<file path="src/rtl/ctrl_pkg.sv">
// rtl/ctrl_pkg.sv - opcode/funct encodings, ALU operation codes and Tuse constants for the D-stage control unit
package ctrl_pkg;

    localparam logic [5:0] OP_RTYPE = 6'h00;
    localparam logic [5:0] OP_J     = 6'h02;
    localparam logic [5:0] OP_JAL   = 6'h03;
    localparam logic [5:0] OP_BEQ   = 6'h04;
    localparam logic [5:0] OP_ORI   = 6'h0d;
    localparam logic [5:0] OP_LUI   = 6'h0f;
    localparam logic [5:0] OP_LW    = 6'h23;
    localparam logic [5:0] OP_SW    = 6'h2b;

    localparam logic [5:0] F_SLL    = 6'h00;
    localparam logic [5:0] F_JR     = 6'h08;
    localparam logic [5:0] F_JALR   = 6'h09;
    localparam logic [5:0] F_ADDU   = 6'h21;
    localparam logic [5:0] F_SUBU   = 6'h23;

    localparam logic [3:0] ALUOP_ADD = 4'd0;
    localparam logic [3:0] ALUOP_SUB = 4'd1;
    localparam logic [3:0] ALUOP_OR  = 4'd2;
    localparam logic [3:0] ALUOP_LUI = 4'd3;
    localparam logic [3:0] ALUOP_SLL = 4'd4;

    // Tuse value meaning "this register field is never read"
    localparam logic [1:0] TUSE_NONE = 2'd3;

endpackage

</file>
<file path="src/rtl/ctrl_tuse.sv">
// rtl/ctrl_tuse.sv - operand-use timing (Tuse) and needed-register report; jalr decode under JALR_EN
import ctrl_pkg::*;

module ctrl_tuse (
    input  logic [31:0] instr,
    output logic [3:0]  tuse,
    output logic [4:0]  needreg1,
    output logic [4:0]  needreg2
);

    logic [5:0] op;
    logic [5:0] funct;
    logic [1:0] tuse_rs;
    logic [1:0] tuse_rt;

    assign op    = instr[31:26];
    assign funct = instr[5:0];

    // Per-instruction cycles until rs/rt are consumed; NOP and unknown read nothing
    always_comb begin
        tuse_rs = TUSE_NONE;
        tuse_rt = TUSE_NONE;
        if (instr != 32'h0) begin
            case (op)
                OP_RTYPE: begin
                    case (funct)
                        F_ADDU, F_SUBU: begin tuse_rs = 2'd1; tuse_rt = 2'd1; end
                        F_SLL:          begin tuse_rt = 2'd1; end
                        F_JR:           begin tuse_rs = 2'd0; end
`ifdef JALR_EN
                        F_JALR:         begin tuse_rs = 2'd0; end
`endif
                        default: ;
                    endcase
                end
                OP_ORI, OP_LW: begin tuse_rs = 2'd1; end
                OP_SW:         begin tuse_rs = 2'd1; tuse_rt = 2'd2; end
                OP_BEQ:        begin tuse_rs = 2'd0; tuse_rt = 2'd0; end
                default: ;
            endcase
        end
    end

    assign tuse = {tuse_rt, tuse_rs};

    // Unread fields report $0 so the hazard unit never stalls on them
    assign needreg1 = (tuse_rs != TUSE_NONE) ? instr[25:21] : 5'd0;
    assign needreg2 = (tuse_rt != TUSE_NONE) ? instr[20:16] : 5'd0;

endmodule

</file>
<file path="src/rtl/ctrl.sv">
// rtl/ctrl.sv - D-stage instruction register and control decode; JALR_EN enables jalr
import ctrl_pkg::*;

module ctrl (
    input  logic        clk,
    input  logic        reset,
    input  logic        stall,
    input  logic        tiao,
    input  logic [31:0] instr_in,
    output logic [31:0] instr,
    output logic        regDst,
    output logic        reg31,
    output logic        siExt,
    output logic        shift2,
    output logic        regWrite,
    output logic        ALUSrc1,
    output logic        ALUSrc2,
    output logic        regIn,
    output logic        memWrite,
    output logic        branch,
    output logic        j,
    output logic        jr,
    output logic        jl,
    output logic [3:0]  ALUOP,
    output logic [3:0]  tuse,
    output logic [4:0]  needreg1,
    output logic [4:0]  needreg2
);

    logic [5:0] op;
    logic [5:0] funct;

    assign op    = instr[31:26];
    assign funct = instr[5:0];

    // Instruction register: flush to NOP beats stall, stall holds
    always_ff @(posedge clk or negedge reset) begin
        if (!reset)
            instr <= 32'h0;
        else if (tiao)
            instr <= 32'h0;
        else if (!stall)
            instr <= instr_in;
    end

    // Datapath control decode; anything not recognised leaves all flags clear
    always_comb begin
        regDst   = 1'b0;
        reg31    = 1'b0;
        siExt    = 1'b0;
        shift2   = 1'b0;
        regWrite = 1'b0;
        ALUSrc1  = 1'b0;
        ALUSrc2  = 1'b0;
        regIn    = 1'b0;
        memWrite = 1'b0;
        branch   = 1'b0;
        j        = 1'b0;
        jr       = 1'b0;
        jl       = 1'b0;
        ALUOP    = ALUOP_ADD;
        case (op)
            OP_RTYPE: begin
                case (funct)
                    F_ADDU: begin regDst = 1'b1; regWrite = 1'b1; end
                    F_SUBU: begin regDst = 1'b1; regWrite = 1'b1; ALUOP = ALUOP_SUB; end
                    F_SLL: begin
                        // The all-zero word is sll $0,$0,0 but is treated as a pure bubble
                        if (instr != 32'h0) begin
                            regDst   = 1'b1;
                            regWrite = 1'b1;
                            ALUSrc1  = 1'b1;
                            ALUOP    = ALUOP_SLL;
                        end
                    end
                    F_JR: jr = 1'b1;
`ifdef JALR_EN
                    F_JALR: begin
                        jr       = 1'b1;
                        jl       = 1'b1;
                        regDst   = 1'b1;
                        regWrite = 1'b1;
                    end
`endif
                    default: ;
                endcase
            end
            OP_ORI: begin regWrite = 1'b1; ALUSrc2 = 1'b1; ALUOP = ALUOP_OR; end
            OP_LUI: begin regWrite = 1'b1; ALUSrc2 = 1'b1; ALUOP = ALUOP_LUI; end
            OP_LW: begin
                regWrite = 1'b1;
                ALUSrc2  = 1'b1;
                siExt    = 1'b1;
                regIn    = 1'b1;
            end
            OP_SW: begin
                ALUSrc2  = 1'b1;
                siExt    = 1'b1;
                memWrite = 1'b1;
            end
            OP_BEQ: begin
                branch = 1'b1;
                siExt  = 1'b1;
                shift2 = 1'b1;
                ALUOP  = ALUOP_SUB;
            end
            OP_J: j = 1'b1;
            OP_JAL: begin
                j        = 1'b1;
                jl       = 1'b1;
                reg31    = 1'b1;
                regWrite = 1'b1;
            end
            default: ;
        endcase
    end

    ctrl_tuse u_tuse (
        .instr    (instr),
        .tuse     (tuse),
        .needreg1 (needreg1),
        .needreg2 (needreg2)
    );

endmodule

</file>
<file path="config.mk">
export PLATFORM = ihp-sg13g2
export DESIGN_NAME = ctrl
export DESIGN_NICKNAME = d
export VERILOG_FILES = /design/src/rtl/ctrl_pkg.sv /design/src/rtl/ctrl_tuse.sv /design/src/rtl/ctrl.sv
export SDC_FILE = /design/constraint.sdc
export NUM_CORES = 1
export LEC_CHECK = 0
export ABC_AREA = 1
export BUFFER_PORTS_ARGS = -buffer_cell sg13g2_buf_2
export CORE_MARGIN = 20
export CORE_UTILIZATION = 40
export CTS_CLUSTER_DIAMETER = 200
export DETAILED_ROUTE_END_ITERATION = 7
export GPL_ROUTABILITY_DRIVEN = 0
export GPL_TIMING_DRIVEN = 0
export PLACE_DENSITY = 0.74
export SLEW_MARGIN = 5
export SYNTH_ARGS = -nofsm -noshare
export SYNTH_HDL_FRONTEND = slang
export SYNTH_SLANG_ARGS = --single-unit
</file>
<file path="constraint.sdc">
create_clock -name clk -period 1.2 [get_ports clk]
set_clock_uncertainty 0.15 [all_clocks]
set_input_delay 0.06 -clock clk [delete_from_list [all_inputs] [get_ports clk]]
set_output_delay 0.06 -clock clk [all_outputs]
set_load 0.01 [all_outputs]
</file>
# Yosys cells after proc, flatten, opt, wreduce, memory -nomap -nowiden
# Index checks and enable logic that the tools add are counted.
# Widths: inputs -> output; s select.
[totals] input_bits=36 regBits=32 output_inout_bits=63
[classes] reduce_logical=10 n_mux=28 n_eq_ne=13
[ops] cell="$mux 32" count=2
[ops] cell="$reduce_bool 32->1" count=1
[ops] cell="$eq 6x6->1 const B" count=4
[ops] cell="$eq 6x4->1 const B" count=3
[ops] cell="$mux 1" count=13
[ops] cell="$eq 6x2->1 const B" count=2
[ops] cell="$logic_not 6->1" count=2
[ops] cell="$pmux 2 s3" count=2
[ops] cell="$pmux 3 s4" count=1
[ops] cell="$mux 5" count=2
[ops] cell="$reduce_or 3->1" count=3
[ops] cell="$reduce_or 4->1" count=2
[ops] cell="$eq 6x3->1 const B" count=1
[ops] cell="$mux 2" count=3
[ops] cell="$pmux 3 s2" count=1
[ops] cell="$ne 2x2->1 const B" count=2
[ops] cell="$pmux 1 s2" count=2
[ops] cell="$pmux 2 s2" count=1
[ops] cell="$reduce_or 2->1" count=2
[ops] cell="$mux 3" count=1
[ops] cell="$ne 2x1->1 const B" count=1

# Depth between registers and ports, before layout
# Gate-level depths: netlist of run 1.
[logic_depth] ltp_word=7 mapped_depth=9 mapped_depth_nobuf=9

# By module
# A second synthesis of run 1 with hierarchy kept.
[unflattened] cells_unflattened=259 hier_area_um2=3369.3
[modules_own_cells] mod="ctrl" cells_each=196 n_inst=1 area_each_um2=2817.8
[modules_own_cells] mod="ctrl_tuse" cells_each=63 n_inst=1 area_each_um2=551.6

# Least setup slack after synthesis of run 1
# OpenSTA, ideal clock, no wires.
[synth_path] path_kind="register -> output" start="register instr[28]" end="output port needreg2[0]" arrival_time_ns=0.880 required_ns=0.990 stages_incl_launch_ff=7 slack_ns=0.110 cell_sequence="dfrbpq_1 -> inv_8 -> nand2_1 -> nand2b_2 -> nor2_1 -> nor2_1 -> a21oi_1"
[synth_via] elab_chain_len=5 word_cells_on_any_way=8
[synth_lines] item="from (decl)" line="ctrl.sv:10" source="output logic [31:0] instr,"
[synth_lines] item="from (signal assigned)" line="ctrl.sv:43" source="instr <= instr_in;"
[synth_lines] item="$eq 6x3->1, or another cell as far along" line="ctrl_tuse.sv:24" source="case (op)"
[synth_lines] item="$pmux 2 s3" line="ctrl_tuse.sv:24"
[synth_lines] item="$mux 2 (*)" line="ctrl_tuse.sv:23" source="if (instr != 32'h0) begin"
[synth_lines] item="net tuse[2]" line="ctrl.sv:25" source="output logic [3:0] tuse,"
[synth_lines] item="$ne 2x2->1 (*)" line="ctrl_tuse.sv:48" source="assign needreg2 = (tuse_rt != TUSE_NONE) ? instr[20:16] : 5'd0;"
[synth_lines] item="$mux 5 (*)" line="ctrl_tuse.sv:48"
[synth_lines] item="to (decl)" line="ctrl.sv:27" source="output logic [4:0] needreg2"
# Mark *: on every way through the listed nets, which the timed path passes. The rest lies on a longest branch.

# Worst setup path after layout of run 1
[layout_path] start="register instr[29]" end="output port needreg1[0]"
[layout_via] elab_chain_len=6 word_cells_on_any_way=11
[layout_lines] item="$eq 6x4->1 / $eq 6x6->1 (equally long branches)" line="ctrl_tuse.sv:24"
[layout_lines] item="$reduce_or 3->1 (no source line)"
[layout_lines] item="$pmux 2 s3" line="ctrl_tuse.sv:24"
[layout_lines] item="$mux 2 (*)" line="ctrl_tuse.sv:23"
[layout_lines] item="$ne 2x2->1 (*)" line="ctrl_tuse.sv:47" source="assign needreg1 = (tuse_rs != TUSE_NONE) ? instr[25:21] : 5'd0;"
[layout_lines] item="$mux 5 (*)" line="ctrl_tuse.sv:47"
[layout_lines] item="to (decl)" line="ctrl.sv:26" source="output logic [4:0] needreg1,"
# Mark *: on every way between the ends. The rest lies on a longest branch, timed or not.

==> impl_metrics.env, run 1 <==
export IMPL_dieHeight_um=128
export IMPL_synth_cells=224
export IMPL_critical_path_class="flip-flop to primary output"
export IMPL_synth_area_um2=3130
export IMPL_cts_tree="done"
export IMPL_dpl_hpwl_mm=7.53
export IMPL_ff2ff_setup_slack_ns=0.44
export IMPL_reg2reg_to="instr[31]"
export IMPL_core_region_area_um2=7300
export IMPL_synth_distinct_cells=19
export IMPL_dr_pass1_iters=4
export IMPL_preCtsSetupSlack_ns=-0.0139
export IMPL_cts_root_buf="buf_4"
export IMPL_drc=0
export IMPL_fill_cells=363
export IMPL_cts_buffers=9
export IMPL_tightestPinTransition_ns=0.247
export IMPL_rsz0062_at_grt="true"
export IMPL_synth_commonest_cells="nand3_1 (38), inv_1 (35), o21ai_1 (34)"
export IMPL_synth_most_common_cell="nand3_1"
export IMPL_hold_path_end="instr[20]"
export IMPL_drv_slew=0
export IMPL_timing_fmax_ghz=0.699
export IMPL_status="finished with violations"
export IMPL_place_area_um2=4110
export IMPL_well_tap_count=0
export IMPL_overflow=0
export IMPL_yosysTopAreaCell="dfrbpq_1"
export IMPL_grtUsageTotal=0.0834
export IMPL_drt_total_wl_mm=10.3
export IMPL_hold_ws_ns=0.0295
export IMPL_cts_sinks=32
export IMPL_largest_register_ffs=32
export IMPL_powerDensity_nw_per_um2=495
export IMPL_synth_compound_area_frac=0.116
export IMPL_fin_setup_tns_ns=-3.23
export IMPL_cpLargestDelayFamily="simple AND/OR/NAND/NOR gates"
export IMPL_crit_fanout=6
export IMPL_rows=22
export IMPL_synth_flop_cell="dfrbpq_1"
export IMPL_routed_top_layer="Metal4"
export IMPL_antennaDiodeCount=0
export IMPL_wl_metal3_mm=4.40
export IMPL_ant_nets=0
export IMPL_hold_viol_final=0
export IMPL_syn_num_nets=260
export IMPL_relSlewSlack=0.901
export IMPL_fin_area_um2=5160
export IMPL_power_leakage_nw=175
export IMPL_maxCapViolations=0
export IMPL_synthSimpleGateAreaFrac=0.272
export IMPL_synth_comb_area_leader="simple AND/OR/NAND/NOR gates"
export IMPL_top_register="instr"
export IMPL_hold_path_class="primary input to flip-flop"
export IMPL_via_per_inst=5.25
export IMPL_reg2regPathDepth=4
export IMPL_synth_mux_area_frac=0
export IMPL_vdd_ir_drop_max_mv=5.48
export IMPL_ys_seq_elements=32
export IMPL_setup_viol=23
export IMPL_cp_slowest_stage_delay_ns=0.23
export IMPL_finalPower_w=0.00255
export IMPL_yosys_top_cells_area="dfrbpq_1 (50%), nand3_1 (11%), o21ai_1 (9.9%)"
export IMPL_area_delta_synth_final_pct=64.8
export IMPL_htreeDepth=3
export IMPL_die_w_um=128
export IMPL_synthXorXnorAreaFrac=0
export IMPL_clockBufferDepth=2
export IMPL_seq_area_frac_synth=0.501
export IMPL_hp_start="tiao"
export IMPL_regArea_um2=1570
export IMPL_synth_top_area_frac=0.501
export IMPL_synth_avg_cell_area_um2=14.0
export IMPL_route_metal4_wl_um=239
export IMPL_grt_start_max_net_pins=9
export IMPL_antenna_found_initial=0
export IMPL_grt_pass1_wl_mm=14.6
export IMPL_num_vias=2093
export IMPL_endpoint_kind="primary output"
export IMPL_drtIter0Drc=116
export IMPL_period_needed_ns=1.43
export IMPL_wl_metal2_mm=5.63
export IMPL_worstPathBufferInverterCount=2
export IMPL_multi_input_area_um2=1340
export IMPL_grt_pass1_vias=2080
export IMPL_violations="negative setup slack"
export IMPL_portBuffers=97
export IMPL_fin_ws_ns=-0.231
export IMPL_crit_chain="inv_1, nor4_2, nand2_1, nand3_1, nand2b_2, nor2_2, buf_2"
export IMPL_reg_top3="instr: 32 flops"
export IMPL_routedWlPerCell_um=25.7
export IMPL_holdPathStages=4
export IMPL_pin_count=99
export IMPL_worstPathArrival_ns=1.22
export IMPL_start_util=0.428
export IMPL_yosys_warnings=1
export IMPL_drv_fanout=0
export IMPL_die_area_um2=16500
export IMPL_drive_gt1_frac=0.416
export IMPL_clk_pin_slew_ns=0.04
export IMPL_slowest_stage="dfrbpq_1"
export IMPL_required_ns=0.99
export IMPL_timing_final_crit_share=1.19
export IMPL_nNetsFinal=437
export IMPL_cp_start_kind="flip-flop"
export IMPL_clk_latency_ns=0.22
export IMPL_r2r_start="instr[31]"
[stage by stage]
step | cells | utilization
2_1_floorplan | 224 | -
3_3_place_gp | 321 | 0.549
3_5_place_dp | 335 | 0.563
4_1_cts | 392 | 0.687
5_1_grt | 399 | 0.706
6_report | 399 | 0.706
[worst min-delay path: stages]
cell	delay (ns)
buf_2	0.05
inv_1	0.08
nand2_1	0.11
o21ai_1	0.07
[worst max-delay path by stage]
stage / startpoint / to / slack, ns / depth (start not counted)
2_1_floorplan: instr[28] / needreg2[0] / 0.11 / 6
3_3_place_gp: instr[28] / needreg2[1] / 0.02 / 7
3_5_place_dp: instr[28] / needreg2[4] / -0.01 / 7
4_1_cts: instr[30] / needreg2[1] / -0.19 / 9
5_1_grt: instr[29] / needreg1[1] / -0.33 / 7
6_report: instr[29] / needreg1[0] / -0.23 / 7
[per-layer routing]
metal	GRT usage	up-vias
Metal1	-	1094
Metal2	0.214	952
Metal3	0.129	47
Metal4	0.00145	0
Metal5	0	-
[report_power, final]
part           internal [W]  switching (W)
logic              0.000241       0.000252
registers           0.00151      0.0000331
clock network      0.000273       0.000241
total               0.00203       0.000526
[final cells by class]
class                   instances  area share
repair buffers                166       0.340
multi-input cells             138       0.260
inverters                      40      0.0493
plain buffers                  13      0.0183
flip-flops and latches         32       0.305
tie cells                       1     0.00141
clock buffers                   9      0.0253
[cells by family (layout without fill, tap and decap cells)]
family,Yosys count,after routing
AND/OR/NAND/NOR,98,98
AO/OA/AOI/OAI,40,40
buffers and inverters,53,228
other,1,1
flip-flops,32,32
[cell usage in the layout, fill, tap and decap left out, types with 2 or more instances in the layout]
| cell type | Yosys | final |
|---|---|---|
| nand2_1 | 16 | 11 |
| buf_2 | 0 | 101 |
| dfrbpq_2 | 0 | 4 |
| a21oi_2 | 0 | 5 |
| dlygate4sd3_1 | 0 | 35 |
| inv_2 | 2 | 7 |
| nand2b_2 | 2 | 2 |
| o21ai_1 | 34 | 34 |
| buf_1 | 13 | 40 |
| inv_1 | 35 | 30 |
| nand2_2 | 5 | 10 |
| nor2_2 | 3 | 16 |
| buf_4 | 0 | 9 |
| dfrbpq_1 | 32 | 28 |
| nor2_1 | 25 | 12 |
| nor3_2 | 0 | 4 |
| buf_8 | 0 | 3 |
| inv_4 | 2 | 2 |
| nand3_1 | 38 | 38 |
[timing repair]
item                                    in CTS  in global routing
endpoints found under the setup margin      23                 40
resized for setup                           20                 26
hold buffers                                35                  0
setup buffers                               13                  9
endpoints found under the hold margin       32                  0
pin swaps                                   10                 14
cloned                                       0                  0
Note: power is estimated with default switching activity, not from simulation.
==> inputs of run 2 (changes only) <==
--- a/config.mk
+++ b/config.mk
@@ -13,3 +13,3 @@
 export DETAILED_ROUTE_END_ITERATION = 7
-export GPL_ROUTABILITY_DRIVEN = 0
+export GPL_ROUTABILITY_DRIVEN = 1
 export GPL_TIMING_DRIVEN = 0
@@ -20 +20,2 @@
 export SYNTH_SLANG_ARGS = --single-unit
+export TNS_END_PERCENT = 5
==> constraint.sdc (replaced) <==
create_clock -name clk -period 1.2 [get_ports clk]
set_clock_uncertainty 0.15 [all_clocks]
set_input_delay 0.12 -clock clk [delete_from_list [all_inputs] [get_ports clk]]
set_output_delay 0.12 -clock clk [all_outputs]
set_load 0.01 [all_outputs]
==> impl_metrics.env, run 2 (synthesis results as in run 1) <==
export IMPL_reg_top3="instr: 32 flops"
export IMPL_period_needed_ns=1.43
export IMPL_grtUsageTotal=0.0827
export IMPL_rows=22
export IMPL_drtIter0Drc=84
export IMPL_dr_pass1_iters=4
export IMPL_r2r_start="instr[21]"
export IMPL_cellInternalPower_w=0.00201
export IMPL_largest_register_ffs=32
export IMPL_layout_commonest_cell="buf_2"
export IMPL_crit_fanout=6
export IMPL_cts_sinks=32
export IMPL_cts_tree="done"
export IMPL_num_vias=2004
export IMPL_timing_fmax_ghz=0.699
export IMPL_die_w_um=128
export IMPL_area_delta_synth_final_pct=59.9
export IMPL_dpl_hpwl_mm=7.53
export IMPL_cts_buffers=9
export IMPL_dieHeight_um=128
export IMPL_routedWlPerCell_um=25.4
export IMPL_powerDensity_nw_per_um2=505
export IMPL_final_cell_mix="buf_2 (99), buf_1 (40), nand3_1 (38)"
export IMPL_tightestPinTransition_ns=0.246
export IMPL_clk_pin_slew_ns=0.04
export IMPL_ff2ff_setup_slack_ns=0.19
export IMPL_drv_fanout=0
export IMPL_violations="negative setup slack"
export IMPL_maxCapViolations=0
export IMPL_grt_pass1_wl_mm=14.5
export IMPL_timing_final_crit_share=1.19
export IMPL_drive_gt1_frac=0.377
export IMPL_endpoint_kind="primary output"
export IMPL_status="finished with violations"
export IMPL_start_util=0.428
export IMPL_portBuffers=97
export IMPL_grt_start_max_net_pins=9
export IMPL_htreeDepth=3
export IMPL_cts_root_buf="buf_4"
export IMPL_clk_latency_ns=0.22
export IMPL_nNetsFinal=431
export IMPL_power_leakage_nw=182
export IMPL_vdd_ir_drop_max_mv=5.42
export IMPL_grt_pass1_vias=2057
export IMPL_cp_start_kind="flip-flop"
export IMPL_critical_path_class="flip-flop to primary output"
export IMPL_fin_ws_ns=-0.231
export IMPL_required_ns=0.93
export IMPL_drc=0
export IMPL_hold_path_class="primary input to async pin"
export IMPL_setup_viol=27
export IMPL_rsz0062_at_grt="true"
export IMPL_hold_ws_ns=0.0857
export IMPL_well_tap_count=0
export IMPL_reg2reg_to="instr[21]"
export IMPL_antennaDiodeCount=0
export IMPL_relSlewSlack=0.902
export IMPL_seq_power_share=0.611
export IMPL_antenna_found_initial=0
export IMPL_worstPathArrival_ns=1.16
export IMPL_die_area_um2=16500
export IMPL_p_sw_frac=0.203
export IMPL_dpl_cell_count=335
export IMPL_power_switching_w=0.000512
export IMPL_hold_viol_final=0
export IMPL_drt_total_wl_mm=9.97
export IMPL_place_congestion=0.545
export IMPL_via_per_inst=5.10
export IMPL_core_region_area_um2=7300
export IMPL_ant_nets=0
export IMPL_pwr_share_clk=0.203
export IMPL_drv_slew=0
export IMPL_reg2regPathDepth=3
export IMPL_post_layout_nonfiller_instances=393
export IMPL_combPwrFrac=0.186
export IMPL_top_register="instr"
export IMPL_clockBufferDepth=2
export IMPL_overflow=0
export IMPL_pin_count=99
## run 2: worst max path at each step
| stage | startpoint | end | slack (ns) |
|---|---|---|---|
| floorplan | instr[28] | needreg2[0] | 0.05 |
| global placement | instr[28] | needreg2[1] | -0.04 |
| detailed placement | instr[28] | needreg2[4] | -0.07 |
| CTS | instr[30] | needreg2[1] | -0.25 |
| global route | instr[30] | needreg2[4] | -0.34 |
| finish | instr[31] | needreg2[4] | -0.23 |
## run 2: routing by layer
metal	GRT usage	vias to the layer above	wire length (um)
Metal1	-	1082	-
Metal2	0.211	884	5410
Metal3	0.129	38	4330
Metal4	0.00145	0	234
Metal5	0	-	0
## run 2: area by class of cell
class | count | area (um^2)
inverter | 40 | 249
clock buffer | 9 | 131
fill | 375 | 2300
timing repair buffer | 160 | 1650
buffer | 13 | 94.3
multi-input combinational | 138 | 1300
sequential | 32 | 1570
tie | 1 | 7.26
## run 2: timing repair
| item | CTS | global route |
|---|---|---|
| cloned | 0 | 0 |
| hold buffers | 34 | 0 |
| gates resized for setup | 18 | 8 |
| pin swaps | 9 | 10 |
| setup buffers | 10 | 5 |
| setup endpoints to repair | 29 | 30 |
| endpoints found under the hold margin | 32 | 0 |
## run 2: critical path: stages (launching register included)
cell,delay [ns]
dfrbpq_2,0.20
inv_4,0.03
nand2_2,0.06
nor2_2,0.08
nand2_2,0.08
nor2_2,0.09
inv_2,0.05
nand2_2,0.03
nand2_2,0.14
a21oi_2,0.09
buf_2,0.10
## run 2: power by group through the flow
stage,combinational [W],clock [W],sequential [W]
after floorplan,0.000162,0,0.00156
after global placement,0.000349,0,0.00155
after detailed placement,0.000367,0,0.00155
after CTS,0.000457,0.000520,0.00154
after global routing,0.000512,0.000564,0.00155
final,0.000470,0.000513,0.00154
## run 2: metrics by stage
stage / setup slack, ns / setup TNS, ns / utilization / power (W) / area, um^2
global placement: -0.0408 / -0.311 / 0.549 / 0.00190 / 4010
CTS: -0.249 / -4.25 / 0.677 / 0.00252 / 4940
global route: -0.337 / -6.70 / 0.685 / 0.00262 / 5010
detailed placement: -0.0739 / -0.713 / 0.563 / 0.00192 / 4110
finish: -0.231 / -4.00 / 0.685 / 0.00253 / 5010
floorplan: 0.0504 / 0 / - / 0.00173 / 3130
==> inputs of run 3 (changes only) <==
- ABC_AREA: 1 -> unset
- CTS_CLUSTER_SIZE: unset -> 8
- PLACE_DENSITY: 0.74 -> 0.72
- clock period: 1.2 -> 1.53 ns (I/O delays scaled with it)
==> impl_metrics.env, run 3 <==
export IMPL_tightestPinTransition_ns=0.221
export IMPL_die_w_um=132
export IMPL_dr_pass1_iters=4
export IMPL_fill_cells=411
export IMPL_clockBufferDepth=2
export IMPL_num_vias=2232
export IMPL_route_metal4_wl_um=259
export IMPL_yosys_warnings=1
export IMPL_synth_area_um2=3410
export IMPL_fin_setup_tns_ns=-0.102
export IMPL_drv_slew=0
export IMPL_drive_gt1_frac=0.334
export IMPL_yosys_top_cells_area="dfrbpq_1 (46%), nand2b_1 (9.6%), a21oi_1 (9.3%)"
export IMPL_portBuffers=95
export IMPL_top_register="instr"
export IMPL_via_per_inst=5.44
export IMPL_maxCapViolations=0
export IMPL_layout_commonest_cell="buf_2"
export IMPL_grtUsageTotal=0.0814
export IMPL_crit_fanout=3
export IMPL_grt_pass1_vias=2262
export IMPL_final_cell_mix="buf_2 (101), buf_1 (44), nand2_1 (39)"
export IMPL_antenna_found_initial=0
export IMPL_ys_seq_elements=32
export IMPL_cts_buffers=9
export IMPL_violations="negative setup slack"
export IMPL_antennaDiodeCount=0
export IMPL_required_ns=1.23
export IMPL_synth_cells=235
export IMPL_period_needed_ns=1.57
export IMPL_nNetsFinal=448
export IMPL_clk_pin_slew_ns=0.04
export IMPL_timing_final_crit_share=1.02
export IMPL_status="finished with violations"
export IMPL_synth_most_common_cell="nand2_1"
export IMPL_reg_top3="instr: 32 flops"
export IMPL_htreeDepth=3
export IMPL_vdd_ir_drop_max_mv=7.02
export IMPL_die_area_um2=17500
export IMPL_dieHeight_um=132
export IMPL_drt_total_wl_mm=10.5
export IMPL_wl_metal2_mm=5.73
export IMPL_fin_ws_ns=-0.0361
export IMPL_timing_fmax_ghz=0.639
export IMPL_rows=23
export IMPL_core_region_area_um2=7970
export IMPL_setup_viol=4
export IMPL_cp_start_kind="flip-flop"
export IMPL_area_delta_synth_final_pct=58.4
export IMPL_cts_tree="done"
export IMPL_synth_distinct_cells=28
export IMPL_hold_viol_final=0
export IMPL_ant_nets=0
export IMPL_critical_path_class="flip-flop to primary output"
export IMPL_largest_register_ffs=32
export IMPL_hold_path_class="primary input to flip-flop"
export IMPL_well_tap_count=0
export IMPL_drv_fanout=0
export IMPL_cts_root_buf="buf_4"
export IMPL_synth_avg_cell_area_um2=14.5
export IMPL_synth_top_area_frac=0.460
export IMPL_powerDensity_nw_per_um2=376
export IMPL_fin_area_um2=5400
export IMPL_place_area_um2=4420
export IMPL_clk_latency_ns=0.22
export IMPL_worstPathArrival_ns=1.26
export IMPL_place_congestion=0.546
export IMPL_grt_start_max_net_pins=9
export IMPL_cts_sinks=32
export IMPL_wl_metal3_mm=4.48
export IMPL_pin_count=99
export IMPL_preCtsSetupSlack_ns=-0.241
export IMPL_rsz0062_at_grt="true"
export IMPL_routedWlPerCell_um=25.5
export IMPL_power_leakage_nw=202
export IMPL_overflow=0
export IMPL_synth_flop_cell="dfrbpq_1"
export IMPL_drtIter0Drc=106
export IMPL_endpoint_kind="primary output"
export IMPL_syn_num_nets=271
export IMPL_seq_area_frac_synth=0.460
export IMPL_relSlewSlack=0.912
export IMPL_synth_commonest_cells="nand2_1 (40), nand2b_1 (36), a21oi_1 (35)"
export IMPL_yosysTopAreaCell="dfrbpq_1"
export IMPL_start_util=0.427
export IMPL_dpl_hpwl_mm=7.92
export IMPL_drc=0
export IMPL_grt_pass1_wl_mm=15.6
## run 3: cell types whose count changed after synthesis, sizes merged, moves of 2 or more
cell,previous run,this run
a21oi,6,36
nand3b,0,5
nand2,21,40
nor4,1,12
a21o,0,2
nand2b,3,36
and3,0,2
nor2,28,4
inv,40,12
nand3,38,3
and2,0,6
and4,0,2
buf,13,20
o21ai,34,9
## run 3: final cells by class
class | instances | area (um^2) | area share
flip-flops and latches | 32 | 1580 | 0.292
clock buffers | 9 | 131 | 0.0242
tie cells | 1 | 7.26 | 0.00134
repair buffers | 169 | 1830 | 0.339
inverters | 12 | 65.3 | 0.0121
multi-input cells | 170 | 1650 | 0.305
plain buffers | 17 | 140 | 0.0259
## run 3: what timing repair did
item                                    4_1_cts  5_1_grt
cloned                                        0        0
endpoints found under the setup margin       21       18
pin swaps                                     6        6
setup buffers                                15        4
hold buffers                                 34        0
resized for setup                            27        8
endpoints found under the hold margin        32        0
## run 3: worst max-delay path, cell delays in order (launching register included)
cell and delay (ns):
dfrbpq_2 0.19, buf_8 0.07, nor4_2 0.15, buf_2 0.13, and4_1 0.19, o21ai_1 0.09
buf_1 0.10, nand3_1 0.04, buf_2 0.09
## run 3: routing by layer
metal / GRT usage / part of all wire
Metal5: 0 / 0
Metal4: 0 / 0.025
Metal3: 0.120 / 0.43
Metal2: 0.218 / 0.55
## run 3: final timing paths
kind | start | end | slack [ns] | depth (start not counted)
worst max-delay path | instr[29] | regWrite | -0.04 | 8
worst min-delay path | stall | instr[22] | 0.03 | 3
worst max register to register | instr[20] | instr[20] | 0.50 | 3
worst min register to register | instr[6] | instr[6] | 0.17 | 2
max in group asynchronous | reset | instr[20] | 0.78 | 3
min in group asynchronous | reset | instr[17] | 0.15 | 2
## run 3: logic make-up after synthesis
logic type      Yosys count  share of synthesized area
buf+inv                  32                     0.0783
other cells               1                    0.00213
simple gates            121                      0.323
compound gates           49                      0.136
flops                    32                      0.460
## run 3: through the flow
step,instances,hold WS [ns],util,power (W)
after global routing,410,0.0339,0.677,0.00210
after CTS,406,0.0230,0.665,0.00202
after detailed placement,351,0.149,0.555,0.00153
after floorplan,235,0.100,-,0.00138
after global placement,330,0.143,0.536,0.00151
final,410,0.0267,0.677,0.00203
## run 3: where the power goes
group	switching, W	internal, W
clock	0.000189	0.000214
sequential	0.0000314	0.00118
combinational	0.000184	0.000226
